<file path="src/rtl/uart_rx_pkg.sv">
// rtl/uart_rx_pkg.sv - shared state encoding and frame constants for the UART receiver
package uart_rx_pkg;

  typedef enum logic [2:0] {
    IDLE,
    START,
    DATA,
    STOP,
    WAIT_IDLE
  } rx_state_t;

  localparam int DATA_BITS  = 8;
  localparam int OVERSAMPLE = 16;

endpackage

</file>
<file path="src/rtl/uart_rx_fifo.sv">
// rtl/uart_rx_fifo.sv - show-ahead byte buffer between the receiver and the reader
module uart_rx_fifo #(
  parameter int DEPTH = 4,
  parameter int WIDTH = 8
) (
  input  logic             clk,
  input  logic             rst,
  input  logic             push,
  input  logic [WIDTH-1:0] wdata,
  input  logic             pop,
  output logic [WIDTH-1:0] rdata,
  output logic             full,
  output logic             empty
);

  localparam int AW = $clog2(DEPTH);
  localparam logic [AW:0] FULL_CNT = (AW+1)'(DEPTH);

  logic [WIDTH-1:0] mem [DEPTH];
  logic [AW-1:0]    wr_ptr;
  logic [AW-1:0]    rd_ptr;
  logic [AW:0]      count;
  logic             do_push;
  logic             do_pop;

  assign empty   = (count == '0);
  assign full    = (count == FULL_CNT);
  assign do_pop  = pop && !empty;
  // a pop in the same cycle frees the slot, so a full buffer still accepts the push
  assign do_push = push && (!full || do_pop);
  assign rdata   = mem[rd_ptr];

  always_ff @(posedge clk) begin
    if (rst) begin
      wr_ptr <= '0;
      rd_ptr <= '0;
      count  <= '0;
      for (int i = 0; i < DEPTH; i++) begin
        mem[i] <= '0;
      end
    end else begin
      if (do_push) begin
        mem[wr_ptr] <= wdata;
        wr_ptr      <= wr_ptr + 1'b1;
      end
      if (do_pop) begin
        rd_ptr <= rd_ptr + 1'b1;
      end
      case ({do_push, do_pop})
        2'b10:   count <= count + 1'b1;
        2'b01:   count <= count - 1'b1;
        default: count <= count;
      endcase
    end
  end

endmodule

</file>
<file path="src/rtl/uart_rx.sv">
// rtl/uart_rx.sv - 8N1 serial receiver with 16x oversampling feeding a small byte buffer
module uart_rx
  import uart_rx_pkg::*;
#(
  parameter int CLK_FREQ   = 100000000,
  parameter int BAUD_RATE  = 115200,
  parameter int FIFO_DEPTH = 4
) (
  input  logic       clk,
  input  logic       rst,
  input  logic       rx,
  input  logic       rd_en,
  output logic [7:0] rd_data,
  output logic       empty,
  output logic       frame_err,
  output logic       overflow
);

  localparam int SAMPLE_DIV = CLK_FREQ / (BAUD_RATE * OVERSAMPLE);
  localparam int PW = (SAMPLE_DIV > 1) ? $clog2(SAMPLE_DIV) : 1;
  localparam int TW = $clog2(OVERSAMPLE);
  localparam int IW = $clog2(DATA_BITS);
  localparam logic [PW-1:0] PRESC_MAX = PW'(SAMPLE_DIV - 1);
  localparam logic [TW-1:0] TICK_LAST = TW'(OVERSAMPLE - 1);
  localparam logic [TW-1:0] TICK_MID  = TW'(OVERSAMPLE / 2 - 1);
  localparam logic [IW-1:0] BIT_LAST  = IW'(DATA_BITS - 1);

  rx_state_t            state;
  logic                 rx_meta;
  logic                 rx_sync;
  logic [PW-1:0]        presc;
  logic [TW-1:0]        tick_cnt;
  logic [IW-1:0]        bit_idx;
  logic [DATA_BITS-1:0] shift;
  logic                 tick;
  logic                 push;
  logic                 full;

  assign tick = (presc == PRESC_MAX);
  // the stop-bit sample cycle itself writes the byte into the buffer
  assign push = (state == STOP) && tick && (tick_cnt == TICK_LAST) && rx_sync;

  always_ff @(posedge clk) begin
    if (rst) begin
      state     <= IDLE;
      rx_meta   <= 1'b1;
      rx_sync   <= 1'b1;
      presc     <= '0;
      tick_cnt  <= '0;
      bit_idx   <= '0;
      shift     <= '0;
      frame_err <= 1'b0;
      overflow  <= 1'b0;
    end else begin
      rx_meta   <= rx;
      rx_sync   <= rx_meta;
      frame_err <= 1'b0;
      overflow  <= push && full && !(rd_en && !empty);

      if (state == IDLE || tick) begin
        presc <= '0;
      end else begin
        presc <= presc + 1'b1;
      end

      case (state)
        IDLE: begin
          tick_cnt <= '0;
          if (!rx_sync) begin
            state <= START;
          end
        end
        START: begin
          if (tick) begin
            if (tick_cnt == TICK_MID) begin
              tick_cnt <= '0;
              bit_idx  <= '0;
              state    <= rx_sync ? IDLE : DATA;
            end else begin
              tick_cnt <= tick_cnt + 1'b1;
            end
          end
        end
        DATA: begin
          if (tick) begin
            tick_cnt <= tick_cnt + 1'b1;
            if (tick_cnt == TICK_LAST) begin
              shift[bit_idx] <= rx_sync;
              bit_idx        <= bit_idx + 1'b1;
              if (bit_idx == BIT_LAST) begin
                state <= STOP;
              end
            end
          end
        end
        STOP: begin
          if (tick) begin
            tick_cnt <= tick_cnt + 1'b1;
            if (tick_cnt == TICK_LAST) begin
              if (rx_sync) begin
                state <= IDLE;
              end else begin
                frame_err <= 1'b1;
                state     <= WAIT_IDLE;
              end
            end
          end
        end
        WAIT_IDLE: begin
          if (rx_sync) begin
            state <= IDLE;
          end
        end
        default: state <= IDLE;
      endcase
    end
  end

  uart_rx_fifo #(
    .DEPTH(FIFO_DEPTH),
    .WIDTH(DATA_BITS)
  ) u_fifo (
    .clk  (clk),
    .rst  (rst),
    .push (push),
    .wdata(shift),
    .pop  (rd_en),
    .rdata(rd_data),
    .full (full),
    .empty(empty)
  );

endmodule

</file>
<file path="config.mk">
export PLATFORM = asap7
export DESIGN_NAME = uart_rx
export DESIGN_NICKNAME = d
export VERILOG_FILES = /design/src/rtl/uart_rx_pkg.sv /design/src/rtl/uart_rx_fifo.sv /design/src/rtl/uart_rx.sv
export SDC_FILE = /design/constraint.sdc
export NUM_CORES = 1
export LEC_CHECK = 0
export BUFFER_PORTS_ARGS = -buffer_cell BUFx2_ASAP7_75t_R
export CELL_PAD_IN_SITES_DETAIL_PLACEMENT = 1
export CELL_PAD_IN_SITES_GLOBAL_PLACEMENT = 2
export CORE_MARGIN = 1
export CORE_UTILIZATION = 40
export CORNER = BC
export DETAILED_ROUTE_END_ITERATION = 8
export PLACE_DENSITY = 0.77
export SYNTH_ARGS = -nofsm -noshare
export SYNTH_HDL_FRONTEND = slang
export SYNTH_SLANG_ARGS = --single-unit
</file>
<file path="constraint.sdc">
# times in ps, capacitances in fF
create_clock -name clk -period 520 [get_ports clk]
set_input_delay 104 -clock clk [delete_from_list [all_inputs] [get_ports clk]]
set_output_delay 104 -clock clk [all_outputs]
set_load 1 [all_outputs]
</file>
==> results of run 1 <==
[sequential cells by signal, summed over array words and instances, names as in the netlist, named ones only]
| register | flops |
|---|---|
| u_fifo.rd_ptr | 2 |
| presc | 6 |
| overflow | 1 |
| rx_meta | 1 |
| shift | 8 |
| u_fifo.count | 3 |
| u_fifo.mem | 32 |
| u_fifo.wr_ptr | 2 |
| tick_cnt | 4 |
| rx_sync | 1 |
| state | 3 |
| frame_err | 1 |
| bit_idx | 3 |
[critical path, cell delays in order, from the launching register on]
cell	delay [ps]
DFFHQNx1	109
OA211x2	52
AO21x1	17
BUFx2	14
[power by group through the flow]
stage          clock, mW  combinational, mW  sequential (mW)
2_1_floorplan          0             0.0689            0.217
3_3_place_gp           0             0.0643            0.226
3_5_place_dp           0             0.0640            0.225
4_1_cts            0.159             0.0642            0.218
5_1_grt            0.166             0.0673            0.218
6_report           0.157             0.0639            0.218
[layer usage]
metal,track usage,vias up,share of wire
M7,0,-,0
M6,0,0,0
M5,0.0262,0,0.025
M4,0.0174,20,0.035
M3,0.121,70,0.47
M2,0.148,1787,0.47
M1,-,1353,-
[synthesized netlist by cell type, types with 4 or more instances]
cell type  number
NAND2x1        51
BUFx3           4
BUFx2          21
AO21x1         13
OR4x1          10
OAI21x1        18
NOR2x1         12
AND3x1         18
AND2x2         12
XOR2x2          7
OR5x1           6
OR3x1          24
OR2x2           6
INVx1          44
DFFHQNx1       69
OA211x2        48
OA21x2         13
[placed cells by master (no fill, tap or decap), types with 3 or more instances in the layout]
cell	count
NAND2x1	51
OA21x2	13
OR3x1	24
NOR2x1	12
XNOR2x2	3
AND4x1	3
XOR2x2	7
AND3x1	18
OAI21x1	18
AND2x2	12
AOI21x1	3
DFFHQNx1	69
OR5x1	6
OR2x2	6
BUFx4	9
OR4x1	10
INVx1	44
BUFx2	16
OA211x2	48
AO21x1	13
[worst paths after layout]
check        startpoint  cells after the start  slack, ps                to
max            register                      3        170        rd_data[7]
min reg2reg     rx_meta                      1         31           rx_sync
min             rx_meta                      1         31           rx_sync
max reg2reg    presc[0]                      5        224  u_fifo.mem[0][7]
[metrics by stage]
step	worst slack, ps	std cells	power, mW
6_report	170	480	0.438
5_1_grt	159	480	0.452
4_1_cts	167	480	0.441
3_5_place_dp	220	464	0.289
3_3_place_gp	222	464	0.290
2_1_floorplan	261	395	0.286
[layout make-up]
type	instances	area [µm²]	area share
sequential	69	20.1	0.378
inverter	45	1.98	0.0373
clock buffer	14	1.74	0.0326
clock inverter	2	0.146	0.00274
timing repair buffer	15	1.11	0.0208
tap	82	2.39	0.0449
multi-input combinational	253	25.7	0.483
[logic make-up (layout without fill, tap and decap cells)]
| logic type | after synthesis | after routing | synth area share |
|---|---|---|---|
| xor gates and xnor gates | 10 | 10 | 0.0319 |
| buffers and inverters | 73 | 76 | 0.0879 |
| and+or+nand+nor | 146 | 146 | 0.264 |
| DFF | 69 | 69 | 0.400 |
| AOI/OAI and AO/OA | 97 | 97 | 0.216 |
==> results.md, run 1 <==
- The global routing usage summed across all routing layers is 0.0637.
- The total net switching power is 115 µW.
- The mean area per synthesized cell is 0.127 µm².
- The cell count after synthesis came out at 395.
- The type of the worst setup path is reg -> out.
- The run finished with clean final reports.
- The post-route antenna net violation count is 0.
- The vias per cell is 6.73.
- The max capacitance violation total is 0.
- Row generation in the floorplan step produced 41 rows.
- The internal portion of the total power is 323 µW.
- Counting along the longest clock path gives a buffer depth of 2.
- The HPWL reported at the end of detailed placement is 585 µm.
- The kind of end point of the critical path is an output pin.
- Measured against its own limit, the worst slew margin works out to 0.384.
- Setup repair after global routing left no endpoint under its margin.
- At the pin with the least slew margin, the transition time is 197 ps.
- Across the VDD grid, the largest voltage drop is 2730 µV.
- The maximum fanout along the worst path is 32.
- 15 I/O pins were placed.
- The CTS tree is built.
- The region available for standard cell placement spans 124 µm².
- The count of fill cells added during filler insertion is 796.
- After synthesis, the netlist uses 28 different library cells.
- The final hold violation count is 0.
- The root buffer selected by CTS is BUFx4.
- The clock share of power is 0.357.
- After synthesis the cells add up to 50.3 µm².
- For this run, the number of Yosys warnings is 1.
- After detailed routing, the average wire length per cell comes to 1.78 µm.
- The required time of the critical path is 416 ps.
- The tightest hold margin is 30.8 ps.
- In this run the power density over the cells is 8240 nW/µm².
- The share of total power dissipated in sequential elements is 0.497.
- Counting the buffers created by CTS gives 9.
- The via count of the routed design is 3230.
- The cell taking the most area after synthesis is DFFHQNx1.
- The path class of the tightest hold or removal check is reg -> reg.
- When the netlist entered floorplanning its net count stood at 399.
- The final weighted congestion in routability-driven placement is 0.512.
- The highest clock rate is 2.85 GHz.
- The finished cells cover 53.2 µm².
- Of the total power, the share spent switching nets is 0.263.
- After clock tree synthesis, the clock-pin slew on the worst setup and hold paths is 16 ps.
- At the worst endpoint, the arrival time is 246 ps.
- The final max-slew violation count is 0.
- The post-cts repair resize count is 0.
- The final routed wirelength across all metal layers is 856 µm.
- After the first detailed-routing iteration, the DRC count stood at 70.
- Entering global routing, the biggest net connects 56 pins.
- The number of flip-flops and latches in the synthesized netlist is 69.
- After global routing the overflow that remains totals 0.
- The relative area change from synthesis to final layout is 5.86%.
- The element type at the critical path start is a register.
- The setup-violating endpoint count in the final report is 0.
- The CTS sink count is 69.
- The detailed-routed wire length on M4 is 30 µm.
- For this run, asynchronously set or reset flops after synthesis account for 0.
- The number of antenna repair diodes is 0.
- The global-route wire length before repair is 1.46 mm.
- The clock period could shrink to 350 ps.
- The H-tree was split into 3 levels.
- The cell area after placement is 51.3 µm².
- The share of power burned in combinational logic is 0.146.
- The primary flip-flop cell chosen by synthesis mapping is DFFHQNx1.
- The initial core utilization is 0.406.
- The leakage power is 34.2 nW.
- Ranked by total cell area, the synthesized netlist is headed by DFFHQNx1 40%, OA211x2 11%, NAND2x1 8.9%.
- After routing, the total negative slack on setup checks comes to 0 ps.
- The detailed router put a total of 403 µm of wire on M2.
- The area fraction of the dominant cell type after synthesis is 0.400.
- In the finished design, the share of the clock period the worst path needs comes to 0.674.
- The number of hold buffers added after CTS was 0.
- The worst clock skew is 2.44 ps.
- The area enclosed by the die boundary is 174 µm².
- The share of the Yosys chip area taken by registers is 0.400.
- The number of buffers inserted by post-CTS setup repair is 0.
- The count of input and output buffers is 14.
- The width of the die is 13.2 µm.
- Measured on the finished design, the core utilization comes to 0.430.
- Summed over all nets, wire length on M3 after detailed routing comes to 400 µm.
- The latest clock arrival within the worst-skew pair is 46 ps.
- The number of global-route vias before repair is 3064.
- The number of nets in the final layout is 397.
- The height of the die is 13.2 µm.
- The share of layout cells above drive strength 1 is 0.309.
- In the routed design, unresolved DRC markers number 0.
- For this run, the detailed router's first-pass iteration total came to 3.
Power figures use the tool's default switching activity.
==> run 2: changes to the inputs <==
==> constraint.sdc (replaced) <==
# times in ps, capacitances in fF
create_clock -name clk -period 360 [get_ports clk]
set_input_delay 72 -clock clk [delete_from_list [all_inputs] [get_ports clk]]
set_output_delay 72 -clock clk [all_outputs]
set_load 1 [all_outputs]
==> run 2 against run 1 <==
Die area stayed put; non-clock buffer count is 2 higher; count of clock-buffer cells in the layout stayed put; routed wire length is 4.2% higher; first-iteration DRC count is 30% higher; power is 44% higher; combinational power is 46% higher; hold slack better by 0.31 ps; via count is 0.90% higher; sequential share of layout area hardly changed; critical path type is now reg -> reg; critical endpoint is now u_fifo.mem[3][2]; largest cell class unchanged.
==> results.md, run 2 (synthesis gave the netlist of run 1 again) <==
- In the layout the commonest cells are 69 x DFFHQNx1, 51 x NAND2x1, 48 x OA211x2, 44 x INVx1, 24 x OR3x1.
- The leading cell type in the layout, fill and taps excluded is DFFHQNx1.
- The flip-flop count of the largest register after layout is 32 (unchanged).
- The global routing usage summed across all routing layers is 0.0656 (+0.00189).
- The sequential fraction of design power was 0.501 (+0.004).
- The total global routing overflow is 0 (unchanged).
- The max capacitance violation total was 0 (unchanged).
- The total number of H-tree levels is 3 (unchanged).
- Timing would allow up to 3.45 GHz.
- The final max-slew violation count was 0 (unchanged).
- The initial core utilization was 0.406 (unchanged).
- STA classifies the critical path endpoint as a register.
- The area enclosed by the die boundary came to 174 µm² (unchanged).
- The register with the highest flop count is u_fifo.mem.
- The number of core rows came to 41 (unchanged).
- The critical path is of the reg -> reg type.
- The I/O pin total is 15 (unchanged).
- The run finished with clean final reports.
- The number of cells after detailed placement is 466 (+0.43%).
- The required time of the critical path came to 399 ps (-17 ps).
- The share of power burned in combinational logic was 0.148 (+0.002).
- The number of nets in the final layout is 399 (+0.50%).
- The maximum fanout along the worst path is 17 (-47%).
- The element type at the critical path start is a register.
- The number of buffers inserted by post-CTS setup repair is 0 (unchanged).
- The cell-internal power was 470 µW (+45%).
- The final routed wirelength across all metal layers is 892 µm (+4.2%).
- The startpoint identified for the worst register-to-register timing path is tick_cnt[3].
- The data arrival time of the worst path came to 329 ps (+82 ps).
- The transition time of the tightest slew-check pin is 109 ps (-88.1 ps).
- The most numerous cell type found on the critical path is OR5x1.
- The CTS sink count is 69 (unchanged).
- The number of DRC markers in iteration 0 is 91 (+30%).
- The non-filler instance count after layout is 480 (unchanged).
- The vias per cell came to 6.79 (+0.90%).
- The global-route track usage on M3 is 0.129 (+0.00763).
- The share of layout cells above drive strength 1 is 0.309 (unchanged).
- The maximum single-stage delay on the critical path came to 81 ps (-28 ps).
- The reg-to-reg setup timing slack was 71 ps (-153 ps).
- The root buffer selected by CTS is BUFx4.
- The maximum count of clock buffers along a single path is 2 (unchanged).
- The width of the die is 13.2 µm (unchanged).
- The net switching fraction of the power is 0.255 (-0.00764).
- The leakage power is 34.4 nW (+0.79%).
- The final hold violation count came to 0 (unchanged).
- The number of antenna repair diodes is 0 (unchanged).
- The via count of the routed design is 3259 (+0.90%).
- The setup-violating endpoint count in the final report was 0 (unchanged).
- In the final layout, the registers with the most flip-flops are u_fifo.mem x32, shift x8, presc x6.
- The latest clock arrival within the worst-skew pair is 47 ps (about the same).
- The number of global-route vias before repair is 3135 (+2.3%).
- The most critical setup path has its startpoint at tick_cnt[3].
- The M2 track utilization from global routing is 0.147 (-0.000773).
- The global-route wire length before repair was 1.49 mm (+1.9%).
- After global routing, the most crowded layer is M2.
- The total net switching power is 161 µW (+40%).
- Setup repair after global routing left no endpoint under its margin.
- The period utilization is 0.804.
- The time the final worst path needs with I/O delays and setup is 289 ps.
- The HPWL reported at the end of detailed placement is 596 µm (+1.8%).
- The slowest cell on the critical path is OR5x1.
- The core box area was 124 µm² (unchanged).
- The CTS tree is built.
- The worst hold path belongs to the class reg -> reg.
- The routed length per instance is 1.86 µm (+4.2%).
- The area growth from synthesis to layout is 5.98%.
- The clock share of power came to 0.352 (-0.005).
- The worst clock skew came to 2.85 ps (+0.413 ps).
- The global-route track usage on M4 is 0.0253 (+0.00791).
- The number of detailed-routing iterations run before antenna repair is 3 (unchanged).
- The number of buffers inserted for hold repair after clock tree synthesis is 0 (unchanged).
- The maximum resistive drop on vdd came to 3360 µV (+23%).
- The clock-pin slew on the worst setup and hold paths is 16 ps (about the same).
- The relative slew slack is 0.659 (+0.275).
- The post-route antenna net violation count came to 0 (unchanged).
- The height of the die was 13.2 µm (unchanged).
- The post-cts repair resize count is 0 (unchanged).
- The start point of the worst min-delay path is rx_meta.
- The residual DRC count was 0 (unchanged).
- The signal on the critical path passes through OR4x1, OR5x1, OR5x1, NAND2x1, OA211x2.
- The count of input and output buffers came to 14 (unchanged).
- The total negative slack is 0 ps (unchanged).
- The final weighted congestion in routability-driven placement is 0.525 (+2.5%).
- The total clock buffers created by CTS is 9 (unchanged).
- The pin count of the biggest net entering global routing was 56 (unchanged).
- The total power divided by cell area is 11900 nW/µm² (+44%).
-- run 2: changes by cell type in the layout (fill, tap and decap cells not counted), sizes merged --
cell | previous run | this run
BUF | 29 | 31
INV | 47 | 45
-- run 2: metrics by stage --
step / worst slack (ps) / utilization / total power, mW / hold slack, ps / area (µm²)
floorplan: 109 / - / 0.413 / 30.4 / 50.3
global placement: 71.8 / 0.416 / 0.419 / 30.5 / 51.5
detailed placement: 68.4 / 0.416 / 0.419 / 31.1 / 51.5
CTS: 71.2 / 0.430 / 0.634 / 31.4 / 53.3
global route: 60.3 / 0.430 / 0.649 / 32.3 / 53.3
finish: 70.5 / 0.430 / 0.631 / 31.1 / 53.3
-- run 2: worst max-delay path: cells and delay by family, from the launching register on --
family	cells	cell delay, ps
simple gates	4	203
flops	1	51
compound gates	1	22
-- run 2: path summary, 6_finish.rpt --
kind / endpoint / cells past startpoint
setup / recovery: u_fifo.mem[3][2] / 5
hold / removal: rx_sync / 1
setup reg to reg: u_fifo.mem[3][2] / 5
hold reg to reg: rx_sync / 1
-- run 2: power groups by stage --
stage	clock, mW	combinational, mW	sequential, mW
finish	0.222	0.0931	0.316
global route	0.235	0.0974	0.316
CTS	0.225	0.0931	0.316
detailed placement	0	0.0928	0.326
global placement	0	0.0929	0.326
floorplan	0	0.0995	0.314
-- run 2: area by class of cell --
class | count | area [µm²]
clock buffer | 14 | 1.76
fill | 778 | 70.5
inverter | 45 | 1.98
multi-input combinational | 253 | 25.7
sequential | 69 | 20.1
tap | 82 | 2.39
timing repair buffer | 17 | 1.28
-- run 2: routing by layer --
metal | vias up | wire, µm
M6 | 0 | 0
M4 | 15 | 40
M1 | 1355 | -
M2 | 1810 | 399
M5 | 0 | 17
M3 | 79 | 436
M7 | - | 0
==> run 3: changes to the inputs <==
--- a/config.mk
+++ b/config.mk
@@ -9,10 +9,10 @@
 export CELL_PAD_IN_SITES_DETAIL_PLACEMENT = 1
 export CELL_PAD_IN_SITES_GLOBAL_PLACEMENT = 2
 export CORE_MARGIN = 1
-export CORE_UTILIZATION = 40
+export CORE_UTILIZATION = 37
 export CORNER = BC
 export DETAILED_ROUTE_END_ITERATION = 8
-export PLACE_DENSITY = 0.77
+export PLACE_DENSITY = 0.75
 export SYNTH_ARGS = -nofsm -noshare
 export SYNTH_HDL_FRONTEND = slang
 export SYNTH_SLANG_ARGS = --single-unit
==> constraint.sdc (replaced) <==
# times in ps, capacitances in fF
create_clock -name clk -period 250 [get_ports clk]
set_input_delay 50 -clock clk [delete_from_list [all_inputs] [get_ports clk]]
set_output_delay 50 -clock clk [all_outputs]
set_load 1 [all_outputs]
==> run 3 against run 2 <==
Critical path depth is the same; via count grew 2.6%; first-iteration DRC count shrank 35%; die area grew 6.9%; critical path type is now reg -> out; critical endpoint is now rd_data[7]; highest routed layer unchanged.
==> results.md, run 3 (synthesis gave the netlist of run 1 again) <==
- The clock-pin slew on the worst setup and hold paths is 17 ps (about the same).
- The tightest hold margin came to 15.9 ps (-15.2 ps).
- The setup-violating endpoint count in the final report is 0 (unchanged).
- For the finished layout, the period the worst path requires is 242 ps.
- The number of nets in the final layout is 413 (+3.5%).
- The sequential fraction of design power was 0.457 (-0.044).
- The maximum count of clock buffers along a single path came to 2 (unchanged).
- The M3 wire length is 447 µm (+2.5%).
- The residual DRC count came to 0 (unchanged).
- The share of power burned in combinational logic is 0.162 (+0.014).
- The number of antenna repair diodes is 0 (unchanged).
- Leaving out fill and tap cells, the most frequent cell in the layout is DFFHQNx1.
- The final hold violation count was 0 (unchanged).
- The final routed wirelength across all metal layers is 899 µm (+0.78%).
- The detailed-routed wire length on M4 is 28 µm (-30%).
- The core box area came to 132 µm² (+6.4%).
- The total negative slack came to 0 ps (unchanged).
- The I/O pin total is 15 (unchanged).
- The number of global-route vias before repair is 3351 (+6.9%).
- The vias per cell is 6.71 (-1.1%).
- The total clock buffers created by CTS is 9 (unchanged).
- The net switching fraction of the power is 0.260 (+0.00438).
- The leakage power is 37.0 nW (+7.5%).
- The cell-internal power is 718 µW (+53%).
- The required time of the critical path is 200 ps (-199 ps).
- STA classifies the critical path endpoint as an output pin.
- The critical path in this run is classified as reg -> out.
- The tightest min-delay check is of the in -> reg type.
- The latest clock arrival within the worst-skew pair was 47 ps (about the same).
- The number of detailed-routing iterations run before antenna repair came to 4 (+1).
- The data arrival time of the worst path is 192 ps (-137 ps).
- Setup repair after global routing left no endpoint under its margin.
- The worst clock skew came to 3.11 ps (+0.257 ps).
- The uppermost signal routing layer after detailed routing is M5.
- The share of layout cells above drive strength 1 was 0.338 (+0.0291).
- The register with the highest flop count is u_fifo.mem.
- The M2 wire length came to 401 µm (+0.50%).
- The HPWL reported at the end of detailed placement is 636 µm (+6.7%).
- The total net switching power is 252 µW (+56%).
- Static timing analysis puts the maximum clock frequency at 4.14 GHz.
- The count of input and output buffers came to 14 (unchanged).
- The CTS sink count is 69 (unchanged).
- The final max-slew violation count was 0 (unchanged).
- The transition time of the tightest slew-check pin came to 63.5 ps (-45.4 ps).
- The post-route antenna net violation count was 0 (unchanged).
- The CTS tree is built.
- The count of fill cells added during filler insertion came to 838 (+7.7%).
- The number of core rows was 42 (+2.4%).
- The global-route wire length before repair is 1.54 mm (+3.3%).
- The final weighted congestion in routability-driven placement is 0.511 (-2.7%).
- The pin count of the biggest net entering global routing is 56 (unchanged).
- The relative area change from synthesis to final layout is 9.57%.
- The largest registers in the layout are u_fifo.mem x32, shift x8, presc x6.
- The root buffer selected by CTS is BUFx4.
- The max capacitance violation total was 0 (unchanged).
- In the layout the commonest cells are 68 x DFFHQNx1, 51 x NAND2x1, 48 x OA211x2, 44 x INVx1, 24 x OR3x1.
- The reg-to-reg setup timing slack was 20 ps (-51 ps).
- The period utilization is 0.966.
- The total number of H-tree levels is 3 (unchanged).
- The total power divided by cell area is 17600 nW/µm² (+49%).
- The relative slew slack is 0.801 (+0.142).
- The maximum fanout along the worst path came to 32 (+15).
- The flip-flop count of the largest register after layout is 32 (unchanged).
- The number of buffers inserted for hold repair after clock tree synthesis is 0 (unchanged).
- The flow ran to the end, and the final reports show no timing, DRC or antenna violations.
- The global routing usage summed across all routing layers is 0.0657 (about the same).
- The number of DRC markers in iteration 0 is 59 (-35%).
- The maximum resistive drop on vdd is 4520 µV (+35%).
- The area enclosed by the die boundary was 186 µm² (+6.9%).
- The width of the die is 13.7 µm (+3.4%).
- The initial core utilization is 0.382 (-0.0244).
- The clock share of power was 0.380 (+0.028).
- The total global routing overflow is 0 (unchanged).
- The routed length per instance is 1.81 µm (-2.9%).
- The via count of the routed design was 3344 (+2.6%).
- The element type at the critical path start is a register.
- The height of the die is 13.7 µm (+3.4%).
==> run 3: changes by cell type in the layout (fill, tap and decap cells not counted) <==
cell	delta
BUFx3	+12
BUFx2	-2
BUFx4f	+2
INVx3	+2
BUFx12	-1
BUFx24	+1
BUFx6f	+1
DFFHQNx1	-1
DFFHQNx2	+1
INVx5	+1
==> run 3: final timing paths <==
kind         depth (start not counted)   startpoint               end
max reg2reg                          5  tick_cnt[0]  u_fifo.mem[2][7]
min                                  2           rx           rx_meta
min reg2reg                          1      rx_meta           rx_sync
max                                  5     register        rd_data[7]
==> run 3: metrics by stage <==
step,worst slack (ps),total power [mW],cells,cell area [µm²],util
after detailed placement,17.5,0.617,482,52.9,0.401
after global routing,0.580,0.998,498,55.1,0.418
after global placement,22.9,0.616,482,52.9,0.401
final,8.42,0.971,498,55.1,0.418
after floorplan,2.13,0.595,395,50.3,-
after CTS,2.23,0.977,498,55.0,0.418
==> run 3: power by group through the flow <==
stage / sequential, mW / clock (mW) / combinational, mW
after floorplan: 0.452 / 0 / 0.143
after global placement: 0.460 / 0 / 0.157
after detailed placement: 0.460 / 0 / 0.157
after CTS: 0.444 / 0.375 / 0.158
after global routing: 0.444 / 0.388 / 0.166
final: 0.444 / 0.369 / 0.158
==> run 3: worst max-delay path: stages, from the launching register on <==
cell and delay [ps]:
DFFHQNx1 39, BUFx4f 29, NAND2x1 9, OA211x2 27, AO21x1 16, BUFx2 14
==> run 3: timing repair <==
item | CTS | global route
setup endpoints to repair | 0 | 8
resized for setup | 0 | 2
setup buffers | 0 | 0
==> run 3: metal layers <==
layer | vias up | track usage
M2 | 1876 | 0.148
M5 | 0 | 0.0245
M1 | 1385 | -
M4 | 19 | 0.0164
M6 | 0 | 0
M7 | - | 0
M3 | 64 | 0.131
==> run 3: cell type report <==
class / instances / area, µm² / area share
timing repair buffer: 31 / 2.60 / 0.0471
tap: 84 / 2.45 / 0.0445
clock inverter: 3 / 0.248 / 0.00450
multi-input combinational: 253 / 25.7 / 0.467
inverter: 45 / 1.98 / 0.0360
clock buffer: 13 / 1.94 / 0.0352
sequential: 69 / 20.1 / 0.366
